<file path="config.mk">
export PLATFORM = asap7
export DESIGN_NAME = imem_load_ctrl
export DESIGN_NICKNAME = d
export VERILOG_FILES = /design/src/rtl/imem_load_ctrl_pkg.sv /design/src/rtl/imem_word_packer.sv /design/src/rtl/imem_load_ctrl.sv
export SDC_FILE = /design/constraint.sdc
export NUM_CORES = 1
export LEC_CHECK = 0
export BUFFER_PORTS_ARGS = -buffer_cell BUFx3_ASAP7_75t_R
export CORE_MARGIN = 2.5
export CORE_UTILIZATION = 35
export CORNER = WC
export CTS_CLUSTER_DIAMETER = 40
export DETAILED_ROUTE_END_ITERATION = 7
export PLACE_DENSITY_LB_ADDON = 0.1
export SLEW_MARGIN = 5
export SYNTH_ARGS = -nofsm -noshare
export SYNTH_HDL_FRONTEND = slang
export SYNTH_HIERARCHICAL = 1
export SYNTH_MINIMUM_KEEP_SIZE = 0
export SYNTH_SLANG_ARGS = --single-unit
</file>
<file path="constraint.sdc">
# times in ps, capacitances in fF
create_clock -name clock -period 810 [get_ports clock]
set_input_delay 40.5 -clock clock [delete_from_list [all_inputs] [get_ports clock]]
set_output_delay 40.5 -clock clock [all_outputs]
set_load 2 [all_outputs]
</file>
<file path="src/rtl/imem_load_ctrl_pkg.sv">
// rtl/imem_load_ctrl_pkg.sv - shared state encoding and constants for the instruction ROM loader
package imem_load_ctrl_pkg;

    typedef enum logic [1:0] {
        ST_RUN  = 2'd0,
        ST_ARM  = 2'd1,
        ST_RECV = 2'd2,
        ST_DONE = 2'd3
    } load_state_t;

    localparam int          DEFAULT_TIMEOUT_CYCLES = 1_000_000;
    localparam logic [31:0] ZeroWord               = 32'h0000_0000;

endpackage

</file>
<file path="src/rtl/imem_word_packer.sv">
// rtl/imem_word_packer.sv - little-endian byte-to-word assembly with zero-pad flush and one-cycle write pulse
module imem_word_packer
    import imem_load_ctrl_pkg::*;
(
    input  logic        clock,
    input  logic        reset,
    input  logic        clear,
    input  logic        accept,
    input  logic [7:0]  data,
    input  logic        flush,
    output logic        wen,
    output logic [31:0] wdata,
    output logic [1:0]  byte_cnt
);

    // Only lanes 0..2 are buffered; the fourth byte goes straight into wdata.
    logic [23:0] lanes;

    always_ff @(posedge clock or negedge reset) begin
        if (!reset) begin
            lanes    <= '0;
            byte_cnt <= 2'd0;
            wen      <= 1'b0;
            wdata    <= ZeroWord;
        end else begin
            wen <= 1'b0;
            if (clear) begin
                lanes    <= '0;
                byte_cnt <= 2'd0;
            end else if (accept) begin
                if (byte_cnt == 2'd3) begin
                    wen      <= 1'b1;
                    wdata    <= {data, lanes};
                    lanes    <= '0;
                    byte_cnt <= 2'd0;
                end else begin
                    case (byte_cnt)
                        2'd0:    lanes[7:0]   <= data;
                        2'd1:    lanes[15:8]  <= data;
                        default: lanes[23:16] <= data;
                    endcase
                    byte_cnt <= byte_cnt + 2'd1;
                end
            end else if (flush && (byte_cnt != 2'd0)) begin
                // Unfilled upper lanes are already zero because lanes is cleared after every write.
                wen      <= 1'b1;
                wdata    <= {8'h00, lanes};
                lanes    <= '0;
                byte_cnt <= 2'd0;
            end
        end
    end

endmodule

</file>
<file path="src/rtl/imem_load_ctrl.sv">
// rtl/imem_load_ctrl.sv - instruction ROM port owner: CPU fetch pass-through or UART word loader (IMEM_LOAD_CHECKSUM_EN adds checksum)
module imem_load_ctrl
    import imem_load_ctrl_pkg::*;
#(
    parameter int ADDR_W         = 14,
    parameter int TIMEOUT_CYCLES = DEFAULT_TIMEOUT_CYCLES
) (
    input  logic              clock,
    input  logic              reset,
    input  logic              load_req,
    input  logic              rx_valid,
    input  logic [7:0]        rx_data,
    input  logic [ADDR_W-1:0] cpu_addr,
    output logic [ADDR_W-1:0] rom_addr,
    output logic              rom_wen,
    output logic [31:0]       rom_wdata,
    output logic              cpu_hold,
    output logic              load_done,
    output logic [ADDR_W:0]   word_count,
    output logic [31:0]       checksum
);

    localparam int                IDLE_W    = $clog2(TIMEOUT_CYCLES + 1);
    localparam logic [ADDR_W-1:0] LAST_ADDR = '1;

    load_state_t       state_q, state_d;
    logic [ADDR_W-1:0] wr_ptr;
    logic [IDLE_W-1:0] idle_cnt;
    logic [1:0]        byte_cnt;
    logic              start, timeout, accept, flush, full_write;

    assign start      = (state_q == ST_RUN) && load_req;
    assign timeout    = (state_q == ST_RECV) && (idle_cnt == IDLE_W'(TIMEOUT_CYCLES));
    // Bytes are refused once the timeout hits so the flush cycle cannot be disturbed.
    assign accept     = rx_valid && load_req &&
                        ((state_q == ST_ARM) || ((state_q == ST_RECV) && !timeout));
    assign flush      = timeout && load_req;
    assign full_write = rom_wen && (wr_ptr == LAST_ADDR);

    assign cpu_hold  = (state_q != ST_RUN);
    assign load_done = (state_q == ST_DONE);
    assign rom_addr  = cpu_hold ? wr_ptr : cpu_addr;

    imem_word_packer u_packer (
        .clock    (clock),
        .reset    (reset),
        .clear    (start),
        .accept   (accept),
        .data     (rx_data),
        .flush    (flush),
        .wen      (rom_wen),
        .wdata    (rom_wdata),
        .byte_cnt (byte_cnt)
    );

    always_ff @(posedge clock or negedge reset) begin
        if (!reset) state_q <= ST_RUN;
        else        state_q <= state_d;
    end

    always_comb begin
        state_d = state_q;
        case (state_q)
            ST_RUN:  if (load_req) state_d = ST_ARM;
            ST_ARM: begin
                if (!load_req)     state_d = ST_RUN;
                else if (rx_valid) state_d = ST_RECV;
            end
            ST_RECV: begin
                // A partial-word flush stays in RECV for its write cycle; byte_cnt is 0 afterwards.
                if (!load_req || full_write || (timeout && (byte_cnt == 2'd0)))
                    state_d = ST_DONE;
            end
            ST_DONE: if (!load_req) state_d = ST_RUN;
            default: state_d = ST_RUN;
        endcase
    end

    always_ff @(posedge clock or negedge reset) begin
        if (!reset) begin
            wr_ptr     <= '0;
            word_count <= '0;
            idle_cnt   <= '0;
        end else if (start) begin
            wr_ptr     <= '0;
            word_count <= '0;
            idle_cnt   <= '0;
        end else begin
            if (rom_wen) begin
                wr_ptr     <= wr_ptr + ADDR_W'(1);
                word_count <= word_count + (ADDR_W + 1)'(1);
            end
            if (state_q == ST_ARM) begin
                idle_cnt <= '0;
            end else if ((state_q == ST_RECV) && !timeout) begin
                idle_cnt <= rx_valid ? '0 : idle_cnt + IDLE_W'(1);
            end
        end
    end

`ifdef IMEM_LOAD_CHECKSUM_EN
    always_ff @(posedge clock or negedge reset) begin
        if (!reset)       checksum <= ZeroWord;
        else if (start)   checksum <= ZeroWord;
        else if (rom_wen) checksum <= checksum + rom_wdata;
    end
`else
    assign checksum = ZeroWord;
`endif

endmodule
</file>
==> results.json, run 1 <==
{
  "synth_cell_types": 35,
  "power_frac_seq": 0.357,
  "clockBufferDepth": 2,
  "clkPwrFrac": 0.167,
  "grt_pass1_wl_mm": 3.12,
  "drc_errors": 0,
  "end_kind": "register",
  "cp_max_fo": 32,
  "design.core.area_um2": 242,
  "mostFrequentLayoutCells": "DFFASRHQNx1 (110), TIEHIx1 (110), INVx1 (94), BUFx3 (88), AO21x1 (63)",
  "dpl_cell_area_um2": 98.5,
  "ys_seq_area_frac": 0.478,
  "fin_area_um2": 102,
  "drive_above_1_share": 0.275,
  "insertion_delay_ps": 100,
  "synth_top_flop_cell": "DFFASRHQNx1",
  "ant_nets": 0,
  "htree_levels": 3,
  "worst_pin_slew_ps": 195,
  "rsz0062_at_grt": "false",
  "ys_warn_count": 33,
  "p_switching_w": 0.000174,
  "synth_area_leaders": "DFFASRHQNx1 (48%), AO21x1 (6.3%), BUFx2 (5.5%), INVx1 (4.7%), AND3x1 (4.3%)",
  "die_h_um": 20.8,
  "yosys.area.top_type": "DFFASRHQNx1",
  "p_int_w": 0.000247,
  "grt_overflow": 0,
  "track_usage": 0.0559,
  "path_class": "register to register",
  "drt-initial-drc-count": 170,
  "ioPinCount": 122,
  "first_global_vias": 5554,
  "diodes": 0,
  "cap_violations": 0,
  "detail_route.wl_per_cell_um": 2.17,
  "outcome": "finished, final reports clean",
  "hold_path.class": "primary input to asynchronous set/reset pin",
  "finalSetupTns_ps": 0,
  "cts_tree": "built",
  "p_per_area_mw_per_mm2": 4110,
  "drv_slew": 0,
  "dp_hpwl_mm": 1.48,
  "final_nets": 845,
  "setup-violations-final": 0,
  "synthesis.area_um2": 87.2,
  "fin_crit_ps": 775,
  "port_buffers": 89,
  "irDropWorstVdd_mv": 1.45,
  "power_leakage_nw": 1070,
  "syn_inst": 628,
  "routed-via-count": 6257,
  "synth.top_cell.area_share": 0.478,
  "cts_resized": 0,
  "via_per_inst": 6.67,
  "place.gp.congestion": 0.538,
  "final.setup_skew_ps": 8.85,
  "firstDrtPassIters": 3,
  "area_growth_pct": 17.4,
  "cts_made_buffers": 9,
  "clk_pin_slew_ps": 53,
  "fmax_ghz": 1.29,
  "required_ps": 878,
  "rows": 57,
  "combPwrFrac": 0.476,
  "totalWireLength_mm": 2.03,
  "grt_start_max_net_pins": 59,
  "max_slew_margin": 0.391,
  "postSynthAreaPerCell_um2": 0.139,
  "crit_arrival_ps": 844,
  "dieArea_um2": 432,
  "ys_ff_latch": 110,
  "holdWs_ps": 6.02,
  "min_period_over_period": 0.957,
  "ys_async_sr_fraction": 1.00,
  "start_util": 0.361,
  "start_kind": "register",
  "switching_share": 0.412,
  "hold_violations": 0,
  "ctsRootBufferMaster": "BUFx4",
  "fp.dieW_um": 20.8,
  "clock-sinks": 110
}
[worst paths after layout]
check	cells past startpoint	slack (ps)	endpoint	start
max in group asynchronous	4	621	idle_cnt[0]$_DFFE_PN0P_	reset
worst min register to register	1	89	u_packer/wdata[1]$_DFFE_PN0P_	u_packer/lanes[1]$_DFFE_PN0P_
worst max register to register	10	35	u_packer/wdata[1]$_DFFE_PN0P_	idle_cnt[10]$_DFFE_PN0P_
worst max-delay path	10	35	u_packer/wdata[1]$_DFFE_PN0P_	idle_cnt[10]$_DFFE_PN0P_
min in group clock	4	9	u_packer/lanes[21]$_DFFE_PN0P_	rx_data[5]
worst min-delay path	3	6	u_packer/lanes[15]$_DFFE_PN0P_	reset
[power by group through the flow]
| stage | Clock (W) | Combinational, W | Sequential, W |
|---|---|---|---|
| global route | 0.0000761 | 0.000214 | 0.000152 |
| detailed placement | 0 | 0.000201 | 0.000154 |
| finish | 0.0000704 | 0.000200 | 0.000150 |
| global placement | 0 | 0.000200 | 0.000154 |
| CTS | 0.0000720 | 0.000204 | 0.000150 |
| floorplan | 0 | 0.000159 | 0.000150 |
[cells by family (layout without fill, tap and decap cells)]
| logic type | Yosys count | in the layout | share of synthesized area |
|---|---|---|---|
| buffers and inverters | 175 | 232 | 0.123 |
| and+or+nand+nor | 174 | 174 | 0.186 |
| AOI/OAI and AO/OA | 155 | 155 | 0.191 |
| xor gates and xnor gates | 11 | 11 | 0.0202 |
| DFF | 110 | 110 | 0.478 |
| other | 3 | 142 | 0.00150 |
[cells in the mapped netlist (8+ instances only)]
cell         instances
OR2x2               17
OR5x1               12
BUFx2               66
OAI21x1             20
BUFx6f               9
AO21x1              63
AOI21x1              8
OA21x2              27
NOR2x1              22
INVx1               94
AND2x2              13
OA211x2             12
NAND2x1             19
AO32x1               9
OR4x1               15
OR3x1               22
AND3x1              43
DFFASRHQNx1        110
[area by class of cell]
| type | instances | area [um^2] |
|---|---|---|
| fillers | 1242 | 139 |
| flip-flops and latches | 110 | 41.7 |
| inverters | 95 | 4.18 |
| tie cells | 142 | 6.21 |
| well taps | 114 | 3.32 |
| clock buffers | 11 | 1.20 |
| repair buffers | 121 | 10.2 |
| clock inverters | 5 | 0.977 |
| multi-input cells | 340 | 34.6 |
[registers in the layout (all words and copies together), names as in the netlist]
signal and cells:
u_packer/wdata 32, u_packer/lanes 24, idle_cnt 20, word_count 15, wr_ptr 14, state_q 2, u_packer/byte_cnt 2, u_packer/wen 1
[per-layer routing]
metal	vias to the layer above	GRT usage	wire length [um]
M7	-	0	0
M6	0	0	0
M5	0	0.0162	75
M4	68	0.0214	201
M3	369	0.0998	905
M2	3523	0.137	852
M1	2297	-	-
[what timing repair did]
| action | CTS | global route |
|---|---|---|
| setup buffers | 0 | 0 |
| endpoints found under the hold margin | 87 | 1 |
| hold buffers | 23 | 1 |
[stage by stage]
stage / setup slack (ps) / power [W] / std cells / utilization
after CTS: 43.3 / 0.000426 / 937 / 0.423
after floorplan: 94.2 / 0.000309 / 767 / -
final: 34.9 / 0.000421 / 938 / 0.423
after detailed placement: 54.1 / 0.000354 / 898 / 0.407
after global placement: 61.8 / 0.000354 / 898 / 0.407
after global routing: 12.1 / 0.000443 / 938 / 0.423
[worst max-delay path, cell delays in order, from the launching register on]
cell and delay [ps]:
DFFASRHQNx1 133, NAND2x1 23, OR5x1 75, OR4x2 90
AND2x2 52, OA211x2 80, AND2x4 46, OR4x2 78
BUFx2 81, AND3x1 50, AOI21x1 19
Note: power is estimated with default switching activity, not from simulation.
==> inputs of run 2 (changes only) <==
--- a/config.mk
+++ b/config.mk
@@ -12,6 +12,7 @@
 export CTS_CLUSTER_DIAMETER = 40
 export DETAILED_ROUTE_END_ITERATION = 7
 export PLACE_DENSITY_LB_ADDON = 0.1
+export REMOVE_ABC_BUFFERS = 1
 export SLEW_MARGIN = 5
 export SYNTH_ARGS = -nofsm -noshare
 export SYNTH_HDL_FRONTEND = slang
==> constraint.sdc (replaced) <==
# times in ps, capacitances in fF
create_clock -name clock -period 823 [get_ports clock]
set_input_delay 41.15 -clock clock [delete_from_list [all_inputs] [get_ports clock]]
set_output_delay 41.15 -clock clock [all_outputs]
set_load 2 [all_outputs]
==> run 2 against run 1 <==
Effect of this change:
- sequential share of layout area about the same
- worst setup slack improved by 25 ps
- routed wire length fell by 1.9%
- clock power is 1% lower
==> results.json, run 2 (synthesis results as in run 1) <==
{
  "dp_hpwl_mm": 1.44,
  "largest_registers": "u_packer/wdata x32, u_packer/lanes x24, idle_cnt x20",
  "final.setup_skew_ps": 7.15,
  "irDropWorstVdd_mv": 1.41,
  "clockBufferDepth": 2,
  "port_buffers": 89,
  "cp_max_fo": 32,
  "path_buf_inv": 1,
  "regMostFlops": "u_packer/wdata",
  "largest_register_ffs": 32,
  "htree_levels": 3,
  "totalWireLength_mm": 2.00,
  "grt_overflow": 0,
  "start_kind": "register",
  "place.gp.congestion": 0.526,
  "routed-via-count": 6072,
  "clkPwrFrac": 0.168,
  "required_ps": 891,
  "fmax_ghz": 1.31,
  "ctsRootBufferMaster": "BUFx4",
  "p_per_area_mw_per_mm2": 4050,
  "dpl_cell_area_um2": 98.6,
  "rows": 57,
  "ioPinCount": 122,
  "die_h_um": 20.8,
  "grt_start_max_net_pins": 72,
  "worst_pin_slew_ps": 234,
  "fin_crit_ps": 763,
  "power_frac_seq": 0.357,
  "max_slew_margin": 0.268,
  "dieArea_um2": 432,
  "rsz0062_at_grt": "false",
  "drc_errors": 0,
  "cap_violations": 0,
  "final_nets": 845,
  "crit_arrival_ps": 831,
  "finalSetupTns_ps": 0,
  "track_usage": 0.0545,
  "clk_pin_slew_ps": 47,
  "drive_above_1_share": 0.275,
  "design.core.area_um2": 242,
  "fp.dieW_um": 20.8,
  "p_switching_w": 0.000166,
  "insertion_delay_ps": 100,
  "via_per_inst": 6.48,
  "worstPathCellList": "NAND2x1, OR5x1, OR4x2, AND2x2, OA211x2, AND2x4, OR4x2, BUFx2, AND3x1, AOI21x1",
  "first_global_vias": 5589,
  "diodes": 0,
  "cts_made_buffers": 9,
  "max_stage_delay_ps": 130,
  "detail_route.wl_per_cell_um": 2.13,
  "switching_share": 0.401,
  "start_util": 0.361,
  "critical_path.top_delay_family": "simple AND/OR/NAND/NOR gates",
  "setup-violations-final": 0,
  "drv_slew": 0,
  "p_int_w": 0.000247,
  "critPathMostFrequentCell": "OR4x2",
  "cpMaxStageDelayCell": "DFFASRHQNx1",
  "combPwrFrac": 0.475,
  "n_fill_cell": 1286,
  "power_leakage_nw": 1080,
  "cts_tree": "built",
  "area_growth_pct": 17.3,
  "firstDrtPassIters": 3,
  "clock-sinks": 110,
  "outcome": "finished, final reports clean",
  "drt-initial-drc-count": 94,
  "grt_pass1_wl_mm": 3.07,
  "end_kind": "register",
  "hold_path.class": "primary input to asynchronous set/reset pin",
  "min_period_over_period": 0.927,
  "hold_violations": 0,
  "fin_area_um2": 102,
  "mostFrequentLayoutCells": "DFFASRHQNx1 (110), TIEHIx1 (110), INVx1 (94), BUFx3 (88), AO21x1 (63)",
  "ant_nets": 0,
  "path_class": "register to register"
}
[run 2: changes by cell type in the layout (fill, tap and decap cells not counted)]
cell / delta
BUFx6f: +1
CKINVDCx8: -1
BUFx2: -2
BUFx10: +1
BUFx8: +1
INVx6: -1
BUFx4: -1
INVx3: +1
BUFx5: +1
INVx5: -1
[run 2: path summary, 6_finish.rpt]
check,from,end,slack [ps],depth (start not counted)
setup / recovery,idle_cnt[10]$_DFFE_PN0P_,u_packer/wdata[1]$_DFFE_PN0P_,60,10
hold / removal,reset,word_count[13]$_DFFE_PN0P_,7,4
setup reg to reg,idle_cnt[10]$_DFFE_PN0P_,u_packer/wdata[1]$_DFFE_PN0P_,60,10
hold reg to reg,u_packer/lanes[1]$_DFFE_PN0P_,u_packer/wdata[1]$_DFFE_PN0P_,82,1
max in group asynchronous,reset,u_packer/wdata[17]$_DFFE_PN0P_,703,4
min in group clock,rx_data[2],u_packer/lanes[10]$_DFFE_PN0P_,12,4
[run 2: area by class of cell]
class	instances	area [um^2]	share of cell area
sequential	110	41.7	0.407
multi-input combinational	340	34.6	0.339
timing repair buffer	121	10.3	0.100
tie	142	6.21	0.0607
inverter	95	4.18	0.0409
tap	114	3.32	0.0325
clock buffer	12	1.50	0.0147
clock inverter	3	0.510	0.00499
[run 2: worst min-delay path, stage by stage]
cell    delay (ps)
BUFx2           19
BUFx2           23
BUFx5           29
BUFx6f          49
[run 2: what timing repair did]
action / CTS / global route
endpoints found under the setup margin: 0 / 0
hold endpoints to repair: 74 / 0
hold buffers: 23 / 0
setup buffers: 0 / 0
[run 2: metrics by stage]
step / util / cells / total power [W] / hold slack [ps] / worst slack, ps
after detailed placement: 0.408 / 899 / 0.000349 / 68.9 / 65.0
final: 0.423 / 937 / 0.000415 / 7.47 / 60.0
after floorplan: - / 687 / 0.000282 / 12.9 / 12.7
after CTS: 0.423 / 937 / 0.000420 / 8.55 / 57.5
after global routing: 0.423 / 937 / 0.000435 / 5.55 / 40.5
after global placement: 0.408 / 899 / 0.000348 / 68.1 / 79.2
[run 2: power groups by stage]
stage	sequential, W	combinational, W	clock (W)
2_1_floorplan	0.000151	0.000131	0
3_3_place_gp	0.000151	0.000197	0
5_1_grt	0.000150	0.000210	0.0000750
6_report	0.000148	0.000197	0.0000695
3_5_place_dp	0.000151	0.000198	0
4_1_cts	0.000148	0.000201	0.0000715
[run 2: per-layer routing]
layer,vias to the layer above,part of all wire,global-route usage,routed length [um]
M1,2296,-,-,-
M2,3397,0.41,0.126,809
M3,300,0.47,0.103,933
M4,79,0.086,0.0239,172
M5,0,0.040,0.0141,79
M6,0,0,0,0
M7,-,0,0,0
==> inputs of run 3 (changes only) <==
--- a/config.mk
+++ b/config.mk
@@ -5,6 +5,7 @@
 export SDC_FILE = /design/constraint.sdc
 export NUM_CORES = 1
 export LEC_CHECK = 0
+export ABC_AREA = 1
 export BUFFER_PORTS_ARGS = -buffer_cell BUFx3_ASAP7_75t_R
 export CORE_MARGIN = 2.5
 export CORE_UTILIZATION = 35
==> run 3 against run 2 <==
Effect of this change:
- largest cell class is now multi-input combinational cells
- area after synthesis up 17%
- clock skew up 1.9 ps
- critical endpoint is now u_packer/lanes[15]$_DFFE_PN0P_
- highest routed layer unchanged
- largest power group unchanged
- worst setup slack better by 65 ps
- design area up 16%
- die area up 13%
==> results.json, run 3 <==
{
  "ys_async_sr_fraction": 1.00,
  "area_growth_pct": 16.0,
  "dp_hpwl_mm": 1.74,
  "synthesis.area_um2": 102,
  "p_switching_w": 0.000201,
  "fin_crit_ps": 698,
  "m2Wirelength_um": 897,
  "ioPinCount": 122,
  "wl_m3_mm": 1.10,
  "cap_violations": 0,
  "drive_above_1_share": 0.207,
  "hold_violations": 0,
  "finalSetupTns_ps": 0,
  "switching_share": 0.494,
  "detail_route.wl_per_cell_um": 2.12,
  "min_period_over_period": 0.848,
  "ctsRootBufferMaster": "BUFx4",
  "clock-sinks": 110,
  "syn_inst": 750,
  "power_frac_seq": 0.323,
  "regMostFlops": "u_packer/wdata",
  "diodes": 0,
  "start_kind": "register",
  "final_cells": 1085,
  "insertion_delay_ps": 102,
  "cts_tree": "built",
  "via_per_inst": 6.27,
  "end_kind": "register",
  "ant_nets": 0,
  "critPathMostFrequentCell": "AOI21x1",
  "ys_warn_count": 33,
  "m4WireLength_um": 205,
  "p_int_w": 0.000204,
  "synth_top_flop_cell": "DFFASRHQNx1",
  "clockBufferDepth": 2,
  "cp-endpoint": "u_packer/lanes[15]$_DFFE_PN0P_",
  "outcome": "finished, final reports clean",
  "final_nets": 982,
  "worst_pin_slew_ps": 253,
  "place.gp.congestion": 0.532,
  "startpoint": "idle_cnt[7]$_DFFE_PN0P_",
  "power_leakage_nw": 1260,
  "first_global_vias": 6312,
  "htree_levels": 3,
  "final.setup_skew_ps": 9.00,
  "firstDrtPassIters": 3,
  "grt_pass1_wl_mm": 3.56,
  "cts_made_buffers": 9,
  "top_layer": "M5",
  "synth_commonest_cells": "DFFASRHQNx1 (110), OAI21x1 (110), INVx1 (102), NAND2x1 (70), NOR2x1 (66)",
  "fp.dieW_um": 22.1,
  "largest_registers": "u_packer/wdata x32, u_packer/lanes x24, idle_cnt x20",
  "combPwrFrac": 0.503,
  "reg2reg_to": "u_packer/lanes[15]$_DFFE_PN0P_",
  "max_slew_margin": 0.211,
  "clk_pin_slew_ps": 52,
  "grt_overflow": 0,
  "synth.top_cell.area_share": 0.407,
  "totalWireLength_mm": 2.30,
  "die_h_um": 22.1,
  "setup-violations-final": 0,
  "synth_cell_types": 34,
  "drc_errors": 0,
  "place_inst": 1049,
  "cp_max_fo": 16,
  "drt-initial-drc-count": 87,
  "drv_slew": 0,
  "rsz0062_at_grt": "false",
  "reg2reg_depth": 13,
  "synth_area_leaders": "DFFASRHQNx1 (41%), OAI21x1 (13%), NAND3x1 (6.1%), NAND2x1 (6.0%), NOR2x1 (5.6%)",
  "n_fill_cell": 1512,
  "rows": 62,
  "mostFrequentLayoutCells": "OAI21x1 (110), DFFASRHQNx1 (110), TIEHIx1 (110), INVx1 (102), BUFx3 (92)",
  "worstPathCellList": "INVx2, NOR2x1, NAND2x1, NOR2x1, NAND3x1, AOI21x1, INVx1, AND3x1, BUFx2, AOI21x1, AOI21x1, NAND2x1, OAI21x1",
  "port_buffers": 89,
  "irDropWorstVdd_mv": 1.13,
  "fmax_ghz": 1.43,
  "routed-via-count": 6804,
  "hold_path.class": "primary input to asynchronous set/reset pin",
  "grt_start_max_net_pins": 49,
  "regToRegStartpoint": "idle_cnt[7]$_DFFE_PN0P_",
  "dieArea_um2": 488,
  "regToRegSetupSlack_ps": 125,
  "cpMaxStageDelayCell": "DFFASRHQNx1",
  "postSynthAreaPerCell_um2": 0.136,
  "ys_ff_latch": 110,
  "yosys.area.top_type": "DFFASRHQNx1",
  "required_ps": 891,
  "largest_register_ffs": 32,
  "crit_arrival_ps": 766,
  "clkPwrFrac": 0.174,
  "start_util": 0.359,
  "max_stage_delay_ps": 131,
  "ys_seq_area_frac": 0.407,
  "path_class": "register to register",
  "p_per_area_mw_per_mm2": 3430,
  "track_usage": 0.0572,
  "design.core.area_um2": 285
}
run 3: changes by cell type after synthesis, moves of 10 or more:
cell     previous run  this run
AO21x1             63        35
AOI21x1             8        37
BUFx2              66        41
BUFx3               5        15
NAND2x1            19        70
NAND3x1             0        39
NOR2x1             22        66
OA211x2            12         0
OA21x2             27         8
OAI21x1            20       110
OR2x2              17         1
OR3x1              22         7
OR4x1              15         5
OR5x1              12         0
run 3: worst min-delay path by stage:
stage / slack (ps) / start / to / depth (start not counted)
CTS: 3 / reset / word_count[6]$_DFFE_PN0P_ / 4
global placement: 81 / u_packer/lanes[7]$_DFFE_PN0P_ / u_packer/wdata[7]$_DFFE_PN0P_ / 1
global route: 4 / reset / idle_cnt[0]$_DFFE_PN0P_ / 4
detailed placement: 81 / u_packer/lanes[7]$_DFFE_PN0P_ / u_packer/wdata[7]$_DFFE_PN0P_ / 1
finish: 6 / reset / idle_cnt[1]$_DFFE_PN0P_ / 4
floorplan: 13 / reset / idle_cnt[0]$_DFFE_PN0P_ / 0
run 3: cell families after synthesis:
group	count (synthesis)	synth area share
xor gates and xnor gates	9	0.0141
DFF	110	0.407
AOI/OAI and AO/OA	192	0.209
buffers and inverters	176	0.105
and+or+nand+nor	260	0.263
other	3	0.00128
run 3: final cells by class:
class	instances	area [um^2]	area share
clock buffers	11	1.20	0.0101
clock inverters	5	0.802	0.00676
inverters	112	5.09	0.0429
multi-input cells	461	49.8	0.420
flip-flops and latches	110	41.7	0.351
well taps	124	3.62	0.0305
tie cells	142	6.21	0.0523
repair buffers	120	10.3	0.0866
run 3: worst max-delay path: cells and delay by family (launching register included):
| kind | cells | cell delay (ps) |
|---|---|---|
| flip-flops | 1 | 131 |
| AND/OR/NAND/NOR | 6 | 181 |
| buffers and inverters | 3 | 136 |
| AO/OA/AOI/OAI | 4 | 210 |
run 3: per-layer routing:
layer	global-route usage	vias to the layer above
M6	0	0
M2	0.125	3823
M3	0.113	267
M5	0.0155	0
M4	0.0252	80
M1	-	2634
M7	0	-
run 3: what timing repair did:
action / 4_1_cts / 5_1_grt
setup buffers: 0 / 0
endpoints found under the hold margin: 74 / 0
hold buffers: 20 / 0
run 3: power groups by stage:
| stage | registers (W) | logic, W | clock network [W] |
|---|---|---|---|
| global route | 0.000133 | 0.000219 | 0.0000756 |
| detailed placement | 0.000135 | 0.000207 | 0 |
| floorplan | 0.000136 | 0.000150 | 0 |
| CTS | 0.000132 | 0.000209 | 0.0000725 |
| finish | 0.000131 | 0.000204 | 0.0000710 |
| global placement | 0.000135 | 0.000207 | 0 |
run 3: through the flow:
| stage | util | total power, W | hold WS, ps | cell area, um^2 | setup slack, ps |
|---|---|---|---|---|---|
| 3_5_place_dp | 0.404 | 0.000342 | 80.8 | 115 | 132 |
| 3_3_place_gp | 0.404 | 0.000342 | 81.1 | 115 | 144 |
| 2_1_floorplan | - | 0.000285 | 12.9 | 103 | -378 |
| 6_report | 0.417 | 0.000407 | 6.23 | 119 | 125 |
| 5_1_grt | 0.417 | 0.000428 | 4.02 | 119 | 83.9 |
| 4_1_cts | 0.417 | 0.000413 | 3.41 | 119 | 124 |
